### src/rtl/key_mode_pkg.sv
// Shared definitions for the front-panel key/mode path.
// - mode codes driven to the LED blinker
// - key bit positions within the 3-bit key vectors
// - next_mode(): step sequence of the NEXT key
package key_mode_pkg;

  typedef logic [2:0] mode_t;

  localparam mode_t MODE_HOLD = 3'h0;
  localparam mode_t MODE_FAST = 3'h1;
  localparam mode_t MODE_SLOW = 3'h2;
  localparam mode_t MODE_ON   = 3'h3;

  localparam int unsigned KEY_NEXT = 0;
  localparam int unsigned KEY_ON   = 1;
  localparam int unsigned KEY_FAST = 2;

  // Cycles fast -> slow -> on -> fast; any code outside that loop
  // (hold or unused values) enters it at fast.
  function automatic mode_t next_mode(input mode_t cur);
    mode_t nxt;
    unique case (cur)
      MODE_FAST: nxt = MODE_SLOW;
      MODE_SLOW: nxt = MODE_ON;
      default:   nxt = MODE_FAST;
    endcase
    return nxt;
  endfunction

endpackage

### src/rtl/key_mode_ctrl_if.sv
// Key/mode bundle between the panel pins and the LED blinker.
// - key_in     : raw active-low buttons [0]=NEXT [1]=ON [2]=FAST
// - key_pulse  : one-cycle debounced press pulses
// - mode       : mode code level to the blinker
// - mode_valid : one-cycle strobe when mode takes a commanded value
// master drives the keys and observes results; slave is the controller.
interface key_mode_ctrl_if;
  logic [2:0] key_in;
  logic [2:0] key_pulse;
  logic [2:0] mode;
  logic       mode_valid;

  modport master (
    output key_in,
    input  key_pulse,
    input  mode,
    input  mode_valid
  );

  modport slave (
    input  key_in,
    output key_pulse,
    output mode,
    output mode_valid
  );
endinterface

### src/rtl/key_debounce.sv
// Debouncer for one active-low push button.
// - clk, rstn : clock and synchronous active-low reset
// - key_n     : raw button level, asynchronous to clk
// - press     : one-cycle pulse the cycle after the debounced level falls
// A new level is accepted only after DEB_CYC consecutive cycles that
// differ from the current stable level; any return to the stable level
// clears the count.
module key_debounce #(
  parameter int unsigned DEB_CYC = 1_000_000,
  parameter int unsigned CNT_W   = 20
) (
  input  logic clk,
  input  logic rstn,
  input  logic key_n,
  output logic press
);

  localparam logic [CNT_W-1:0] CntLast = CNT_W'(DEB_CYC - 1);

  logic             sync1_q;
  logic             s_q;
  logic             stable_q, stable_d;
  logic             stable_dly_q;
  logic             press_q;
  logic [CNT_W-1:0] cnt_q, cnt_d;

  always_comb begin
    cnt_d    = cnt_q;
    stable_d = stable_q;
    if (s_q == stable_q) begin
      cnt_d = '0;
    end else if (cnt_q == CntLast) begin
      stable_d = s_q;
      cnt_d    = '0;
    end else begin
      cnt_d = cnt_q + CNT_W'(1);
    end
  end

  always_ff @(posedge clk) begin
    if (!rstn) begin
      sync1_q      <= 1'b1;
      s_q          <= 1'b1;
      stable_q     <= 1'b1;
      stable_dly_q <= 1'b1;
      cnt_q        <= '0;
      press_q      <= 1'b0;
    end else begin
      sync1_q      <= key_n;
      s_q          <= sync1_q;
      stable_q     <= stable_d;
      cnt_q        <= cnt_d;
      stable_dly_q <= stable_q;
      // Falling edge of the accepted level, seen one cycle after it lands.
      press_q      <= stable_dly_q & ~stable_q;
    end
  end

  assign press = press_q;

endmodule

### src/rtl/key_mode_ctrl.sv
// Front-panel key controller: debounces NEXT/ON/FAST and drives the LED
// blinker mode code.
// - clk, rstn : clock and synchronous active-low reset
// - bus       : key_mode_ctrl_if slave (key_in, key_pulse, mode, mode_valid)
// One command is executed per cycle with priority ON > FAST > NEXT;
// lower-priority pulses in the same cycle are dropped.
module key_mode_ctrl
  import key_mode_pkg::*;
#(
  parameter int unsigned DEB_CYC = 1_000_000,
  parameter int unsigned CNT_W   = 20
) (
  input  logic            clk,
  input  logic            rstn,
  key_mode_ctrl_if.slave  bus
);

  logic [2:0] pulse;
  mode_t      mode_q, mode_d;
  logic       valid_q, valid_d;

  for (genvar i = 0; i < 3; i++) begin : g_key
    key_debounce #(
      .DEB_CYC (DEB_CYC),
      .CNT_W   (CNT_W)
    ) u_deb (
      .clk   (clk),
      .rstn  (rstn),
      .key_n (bus.key_in[i]),
      .press (pulse[i])
    );
  end

  always_comb begin
    mode_d  = mode_q;
    valid_d = 1'b0;
    if (pulse[KEY_ON]) begin
      mode_d  = MODE_ON;
      valid_d = 1'b1;
    end else if (pulse[KEY_FAST]) begin
      mode_d  = MODE_FAST;
      valid_d = 1'b1;
    end else if (pulse[KEY_NEXT]) begin
      mode_d  = next_mode(mode_q);
      valid_d = 1'b1;
    end
  end

  always_ff @(posedge clk) begin
    if (!rstn) begin
      mode_q  <= MODE_HOLD;
      valid_q <= 1'b0;
    end else begin
      mode_q  <= mode_d;
      valid_q <= valid_d;
    end
  end

  assign bus.key_pulse  = pulse;
  assign bus.mode       = mode_q;
  assign bus.mode_valid = valid_q;

endmodule

### src/flat_wrapper.sv
// flat-port wrapper written by rule: the top's interface ports become plain ports
module key_mode_ctrl_flat import key_mode_pkg::*;
#(
  parameter int unsigned DEB_CYC = 1_000_000,
  parameter int unsigned CNT_W   = 20
)
  (clk, rstn, bus_key_in, bus_key_pulse, bus_mode, bus_mode_valid);
  key_mode_ctrl_if bus_i ();
  input  logic clk;
  input  logic rstn;
  input wire logic [$bits(bus_i.key_in)-1:0] bus_key_in;
  output wire logic [$bits(bus_i.key_pulse)-1:0] bus_key_pulse;
  output wire logic [$bits(bus_i.mode)-1:0] bus_mode;
  output wire logic [$bits(bus_i.mode_valid)-1:0] bus_mode_valid;
  assign bus_i.key_in = bus_key_in;
  assign bus_key_pulse = bus_i.key_pulse;
  assign bus_mode = bus_i.mode;
  assign bus_mode_valid = bus_i.mode_valid;
  key_mode_ctrl #(.DEB_CYC(DEB_CYC), .CNT_W(CNT_W)) u_core (.clk(clk), .rstn(rstn), .bus(bus_i));
endmodule
### config.mk
export PLATFORM = asap7
export DESIGN_NAME = key_mode_ctrl_flat
export DESIGN_NICKNAME = d
export VERILOG_FILES = /design/src/rtl/key_mode_pkg.sv /design/src/rtl/key_mode_ctrl_if.sv /design/src/rtl/key_debounce.sv /design/src/rtl/key_mode_ctrl.sv /design/src/flat_wrapper.sv
export SDC_FILE = /design/constraint.sdc
export NUM_CORES = 1
export LEC_CHECK = 0
export BUFFER_PORTS_ARGS = -buffer_cell BUFx2_ASAP7_75t_R
export CORE_MARGIN = 1
export CORE_UTILIZATION = 60
export CORNER = WC
export CTS_CLUSTER_SIZE = 14
export DETAILED_ROUTE_END_ITERATION = 16
export PLACE_DENSITY = 0.8
export SLEW_MARGIN = 20
export SYNTH_ARGS = -nofsm -noshare
export SYNTH_HDL_FRONTEND = slang
export SYNTH_SLANG_ARGS = --single-unit
### constraint.sdc
# times in ps, capacitances in fF
create_clock -name clk -period 530 [get_ports clk]
set_input_delay 106 -clock clk [delete_from_list [all_inputs] [get_ports clk]]
set_output_delay 106 -clock clk [all_outputs]
set_load 1 [all_outputs]
==> results of run 1 <==
metal layers:
layer	wire, um	GRT usage [%]	vias up
M1	-	-	1175
M2	260	15.5	1498
M3	297	12.5	84
M4	33	1.84	14
M5	16	2.67	0
M6	0	0	0
M7	0	0	-
power groups by stage:
stage	clock network, uW	logic, uW	registers (uW)
finish	67.8	3.94	137
global route	73.5	4.16	137
CTS	68.8	3.95	137
detailed placement	0	3.92	143
global placement	0	3.91	143
floorplan	0	3.37	143
worst min-delay path, delay by kind of cell:
kind                   cells  cell delay [ps]
AND/OR/NAND/NOR            1               11
buffers and inverters      2               35
registers in the layout, summed over array words and instances, names as in the netlist:
register / flops
u_core.g_key.u_deb.stable_q: 3
u_core.g_key.u_deb.press: 3
u_core.g_key.u_deb.s_q: 3
u_core.bus.mode_valid: 1
u_core.g_key.u_deb.cnt_q: 60
u_core.g_key.u_deb.stable_dly_q: 3
u_core.g_key.u_deb.sync1_q: 3
u_core.bus.mode: 2
worst max-delay path by stage:
stage	slack, ps	from	end
global route	21	u_core.g_key[0].u_deb.cnt_q[1]$_SDFF_PP0_	u_core.g_key[0].u_deb.cnt_q[15]$_SDFF_PP0_
global placement	53	u_core.g_key[0].u_deb.cnt_q[1]$_SDFF_PP0_	u_core.g_key[0].u_deb.cnt_q[15]$_SDFF_PP0_
detailed placement	48	u_core.g_key[0].u_deb.cnt_q[1]$_SDFF_PP0_	u_core.g_key[0].u_deb.cnt_q[15]$_SDFF_PP0_
CTS	39	u_core.g_key[0].u_deb.cnt_q[1]$_SDFF_PP0_	u_core.g_key[0].u_deb.cnt_q[15]$_SDFF_PP0_
finish	38	u_core.g_key[0].u_deb.cnt_q[1]$_SDFF_PP0_	u_core.g_key[0].u_deb.cnt_q[15]$_SDFF_PP0_
floorplan	42	u_core.g_key[0].u_deb.cnt_q[0]$_SDFF_PP0_	u_core.g_key[0].u_deb.cnt_q[19]$_SDFF_PP0_
metrics by stage:
stage	power [uW]	cell area, um^2	cells
global route	215	50.3	419
CTS	210	50.3	419
detailed placement	147	49.1	405
floorplan	147	47.3	339
finish	209	50.3	419
global placement	147	49.1	405
placed cells by master (no fill, tap or decap):
| cell | n |
|---|---|
| OAI21x1 | 15 |
| INVx1 | 18 |
| INVx5 | 1 |
| AND2x4 | 1 |
| OR4x2 | 1 |
| AO21x1 | 1 |
| AND4x1 | 5 |
| TIELOx1 | 1 |
| XNOR2x2 | 4 |
| BUFx2 | 26 |
| OR4x1 | 17 |
| BUFx10 | 1 |
| OA211x2 | 2 |
| NOR2x1 | 16 |
| NAND2x1 | 48 |
| AND3x1 | 42 |
| AND2x2 | 16 |
| OR2x2 | 14 |
| OA21x2 | 3 |
| OR3x1 | 15 |
| INVx3 | 2 |
| DFFHQNx1 | 78 |
| AND3x2 | 3 |
| AND5x1 | 2 |
| XOR2x2 | 13 |
| OR5x1 | 10 |
cell families (layout without fill, tap and decap cells):
group           Yosys count  count (layout)  share of synthesized area [%]
compound gates           21              21                           5.03
simple gates            190             190                           36.8
other cells               1               1                         0.0925
flops                    78              78                           48.1
buf+inv                  32              48                           4.16
xor+xnor                 17              17                           5.77
area by class of cell:
cell class	instances	share of cell area [%]
clock inverters	3	0.493
clock buffers	11	1.85
flip-flops and latches	78	45.2
repair buffers	16	2.32
multi-input cells	228	44.8
tie cells	1	0.0869
inverters	18	1.56
well taps	64	3.71
==> results.md, run 1 <==
- Status: finished, final reports clean
- Post-DP HPWL: 441 um
- Most frequent cells after synthesis: DFFHQNx1, NAND2x1, AND3x1
- P_sw: 47.1 uW
- Synth area leaders: DFFHQNx1, NAND2x1, AND3x1
- IO Port Bufs: 10
- Fin nets: 357
- R2r setup slk: 38 ps
- Pre-CTS setup slack: 48.4 ps
- Flop pwr share: 65.7%
- Worst slew pin tran: 191 ps
- P_int: 161 uW
- Skew-Pair Late Insertion Delay: 98 ps
- WP data required: 605 ps
- Worst Hold Depth: 3
- Final Hold Fails: 0
- Worst path bufs/invs: 1
- H-Tree Depth: 3
- Synth warnings: 1
- Finish-stage setup viols: 0
- Overall global routing resource usage: 6.63%
- CP Depth: 6
- RD Place Congestion: 0.523
- Hold WC Path Type: in2reg
- TritonCTS Sinks: 78
- Hold_buf cts: 0
- Area grow syn2layout: 6.41%
- # fillers: 395
- DR vias: 2771
- Largest net degree at the start of global routing: 20
- Synth Flop Type: DFFHQNx1
- Reg-to-Reg Start: u_core.g_key[0].u_deb.cnt_q[1]$_SDFF_PP0_
- Reg clk slew, reported paths: 54 ps
- Pleak: 0.618 uW
- Crit path top cell by count: OR4x1
- Initial Util: 62.2%
- Die Wd: 10.9 um
- CP top delay family: simple AND/OR/NAND/NOR gates
- Sequential share of the synthesized area: 48.1%
- Clock Power Share: 32.5%
- Cts repair resizes: 0
- DR pass1 iterations: 3
- GR Overflow Total: 0
- Worst Min Path Start: bus_key_in[1]
- Vias in the first global route: 2610
- Cell count after synthesis: 339
- Switch share: 22.5%
- CTS buffer count: 9
- CTS tree: done
- Pwr per Cell Area: 4150 mW/mm^2
- Critical path startpoint category: flip-flop
- Avg Inst Size Synth: 0.139 um^2
- Final WS setup: 37.8 ps
- Root buffer cell: BUFx2
- WP data arrival: 567 ps
- Flops & latches, synth: 78
- Finished Core Util: 66.2%
- Async S/R FF share, synth: 0%
- Diode count: 0
- WL per Instance: 1.45 um
- Crit-path cells: OR5x1 -> OR4x1 -> BUFx2 -> OR4x1 -> NAND2x1 -> OA211x2
- Terminus of the critical flop-to-flop path: u_core.g_key[0].u_deb.cnt_q[15]$_SDFF_PP0_
- Ports: 12
- R2R cell count: 6
- Row count: 32
- Post-layout min period: 492 ps
- WS Path Type: reg2reg
- Worst-path fanout max: 6
- CP max-delay cell: DFFHQNx1
- Global-route wire length before repair: 1070 um
- Reg area: 22.7 um^2
- Post-Route WL: 607 um
- Crit-path max cell delay: 109 ps
- Syn nets: 344
- Post-route ant nets: 0
- Multi-input gate area: 22.5 um^2
- Share of layout cells above drive strength 1: 24.5%
- Headroom to the max-slew limit: 40.3%
- Total Die Area: 118 um^2
- Unrepaired setup endpoints after global routing: false
- Max Cap Viol: 0
- Crit end category: flip-flop
- Die Y: 10.9 um
- Top-area cell type share of the netlist area: 48.1%
- Slew Viols, Final: 0
- Fmax: 2030 MHz
- Clock Path Buffers: 2
- Setup TNS: 0 ps
- Mapped cell area: 47.3 um^2
- Core Area: 76.0 um^2
- Setup Skew: 10.7 ps
- Hold EP: u_core.g_key[1].u_deb.sync1_q$_SDFF_PN1_
- Worst hold slack: 26.4 ps
- Initial DRC Count: 120
- Combinational power share: 1.9%
- Via density: 6.61
- Postcts setup bufs: 0
- Residual DRC count: 0
- Count leader, synth: DFFHQNx1
- Peak supply drop: 0.00109 V
- Library cells used by synthesis: 25
- Final critical-path share of the clock period: 92.9%
- Synth area leader: DFFHQNx1
Power figures use the tool's default switching activity.
==> run 2, diff against run 1 <==
Settings changed: ABC_AREA set to 1, PLACE_DENSITY 0.8 to 0.79.
==> run 2 against run 1 <==
  * Clock power grew 35%
  * Maximum frequency grew 15%
  * Utilization shrank 2.1 points
  * Routed wire length grew 31%
  * Total power grew 12%
  * Register-to-register slack gained 66 ps
  * Via count grew 25%
  * Sequential power is essentially flat
  * Combinational power grew 20%
  * Critical endpoint is now u_core.g_key[1].u_deb.cnt_q[19]$_SDFF_PP0_
  * Largest power group unchanged
==> results.md, run 2 <==
- Status: finished, final reports clean
- Area grow syn2layout: 5.10%
- Max Cap Viol: 0
- Synth Flop Type: DFFHQNx1
- Setup TNS: 0 ps
- Hold WC Path Type: in2reg
- Ports: 12
- H-Tree Depth: 3
- Global-route wire length before repair: 1400 um
- Die Wd: 12.4 um
- Finish-stage setup viols: 0
- Row count: 38
- CTS tree: done
- Share of layout cells above drive strength 1: 22.4%
- Residual DRC count: 0
- WP data arrival: 506 ps
- Diode count: 0
- Peak supply drop: 0.00188 V
- Final Hold Fails: 0
- Largest register FFs: 60
- Fin nets: 513
- Synth area leaders: DFFHQNx1, NOR2x1, NAND2x1
- Reg-to-Reg Start: u_core.g_key[1].u_deb.cnt_q[11]$_SDFF_PP0_
- CP Capture Point: u_core.g_key[1].u_deb.cnt_q[19]$_SDFF_PP0_
- Synth warnings: 1
- WP data required: 610 ps
- Worst slew pin tran: 207 ps
- Vias in the first global route: 3367
- Cell count after synthesis: 499
- Via density: 5.87
- Largest net degree at the start of global routing: 20
- Initial DRC Count: 71
- WS Path Type: reg2reg
- Post-route ant nets: 0
- Unrepaired setup endpoints after global routing: false
- Synth area leader: DFFHQNx1
- Mapped cell area: 64.9 um^2
- DR pass1 iterations: 2
- Overall global routing resource usage: 7.02%
- Hold_buf cts: 0
- Total power: 234 uW
- GR Overflow Total: 0
- DR vias: 3458
- Count leader, synth: NOR2x1
- Top-area cell type share of the netlist area: 35.1%
- Terminus of the critical flop-to-flop path: u_core.g_key[1].u_deb.cnt_q[19]$_SDFF_PP0_
- # fillers: 560
- Slew Viols, Final: 0
- Postcts setup bufs: 0
- Final critical-path share of the clock period: 80.5%
- Biggest register: u_core.g_key.u_deb.cnt_q
- Die Y: 12.4 um
- Root buffer cell: BUFx2
- Most frequent cells in the layout: NOR2x1, DFFHQNx1, NAND2x1
- RD Place Congestion: 0.513
- Post-DP HPWL: 627 um
- Core Area: 106 um^2
- Worst-path fanout max: 10
- Setup Skew: 12.3 ps
- R2r setup slk: 103 ps
- Critical path startpoint category: flip-flop
- Initial Util: 61.0%
- Most frequent cells after synthesis: NOR2x1, DFFHQNx1, NAND2x1
- TritonCTS Sinks: 78
- Fmax: 2340 MHz
- Sequential share of the synthesized area: 35.1%
- Reg clk slew, reported paths: 65 ps
- Skew-Pair Late Insertion Delay: 103 ps
- Clock Path Buffers: 2
- CTS buffer count: 9
- IO Port Bufs: 10
- Syn nets: 504
- Async S/R FF share, synth: 0%
- WL per Instance: 1.35 um
- Total Die Area: 154 um^2
- Pwr per Cell Area: 3430 mW/mm^2
- Flops & latches, synth: 78
- Headroom to the max-slew limit: 35.3%
- Library cells used by synthesis: 32
- Cts repair resizes: 0
- Crit end category: flip-flop
- Avg Inst Size Synth: 0.130 um^2
- Worst setup startpoint: u_core.g_key[1].u_deb.cnt_q[11]$_SDFF_PP0_
- Pleak: 0.738 uW
- Post-layout min period: 427 ps
- R2R cell count: 8
- Post-Route WL: 793 um
- Commonest non-fill, non-tap cell in the layout: NOR2x1
==> run 2: changes by cell type after synthesis, sizes merged, moves of 9 or more <==
cell | previous run | this run
AOI21 | 0 | 23
XNOR2 | 4 | 13
OR4 | 18 | 1
OR2 | 14 | 5
AND3 | 45 | 8
NAND2 | 48 | 78
INV | 18 | 64
NOR2 | 16 | 124
OR3 | 15 | 2
NAND3 | 0 | 18
OR5 | 10 | 0
==> run 2: worst max-delay path, stage by stage (launching register included) <==
cell	delay [ps]
DFFHQNx1	120
NAND2x1	45
INVx1	21
NAND2x1	22
NOR2x1	20
NAND2x1	24
OAI21x1	63
BUFx6f	64
AOI21x1	23
==> run 2: logic make-up (layout without fill, tap and decap cells) <==
| family | count (synthesis) | in the layout | share of synthesized area, % |
|---|---|---|---|
| AND/OR/NAND/NOR | 255 | 255 | 40.0 |
| flip-flops | 78 | 78 | 35.1 |
| buffers and inverters | 78 | 92 | 7.42 |
| AO/OA/AOI/OAI | 54 | 54 | 9.35 |
| XOR/XNOR | 33 | 33 | 8.16 |
| other | 1 | 1 | 0.0674 |
==> run 2: cell type report <==
type | count | area, um^2 | share of cell area (%)
Multi-Input combinational cell | 342 | 37.3 | 54.7
Tap cell | 76 | 2.22 | 3.25
Clock inverter | 4 | 0.598 | 0.877
Inverter | 64 | 2.87 | 4.21
Sequential cell | 78 | 22.7 | 33.4
Timing Repair Buffer | 12 | 1.02 | 1.50
Clock buffer | 12 | 1.41 | 2.07
Tie cell | 1 | 0.0437 | 0.0641
==> run 2: stage by stage <==
stage | worst slack (ps) | instance area, um^2 | utilization [%] | cells | hold WS (ps)
after floorplan | 167 | 64.9 | - | 499 | 67.4
after global placement | 111 | 66.2 | 62.2 | 573 | 67.7
after detailed placement | 108 | 66.2 | 62.2 | 573 | 68.3
after CTS | 103 | 68.2 | 64.1 | 589 | 20.6
after global routing | 85.5 | 68.2 | 64.1 | 589 | 9.97
final | 103 | 68.2 | 64.1 | 589 | 27.0
==> run 2: power breakdown <==
| group | leakage [uW] | internal (uW) | switching, uW | total [uW] |
|---|---|---|---|---|
| combinational | 0.502 | 1.49 | 2.72 | 4.71 |
| sequential | 0.205 | 137 | 0.432 | 137 |
| clock | 0.0310 | 41.1 | 50.5 | 91.6 |
==> run 2: how the worst min path moves through the flow <==
stage / depth (start not counted) / from / end
floorplan: 1 / u_core.g_key[0].u_deb.sync1_q$_SDFF_PN1_ / u_core.g_key[0].u_deb.s_q$_SDFF_PN1_
global placement: 1 / u_core.g_key[2].u_deb.sync1_q$_SDFF_PN1_ / u_core.g_key[2].u_deb.s_q$_SDFF_PN1_
detailed placement: 1 / u_core.g_key[1].u_deb.sync1_q$_SDFF_PN1_ / u_core.g_key[1].u_deb.s_q$_SDFF_PN1_
CTS: 2 / bus_key_in[2] / u_core.g_key[2].u_deb.sync1_q$_SDFF_PN1_
global route: 2 / bus_key_in[2] / u_core.g_key[2].u_deb.sync1_q$_SDFF_PN1_
finish: 2 / bus_key_in[2] / u_core.g_key[2].u_deb.sync1_q$_SDFF_PN1_
==> run 2: routing by layer <==
layer	global-route usage, %	share of wire [%]	routed length, um
M7	0	0	0
M6	0	0	0
M5	2.75	2.5	20
M4	2.05	3.7	29
M3	14.1	50	399
M2	15.5	43	343
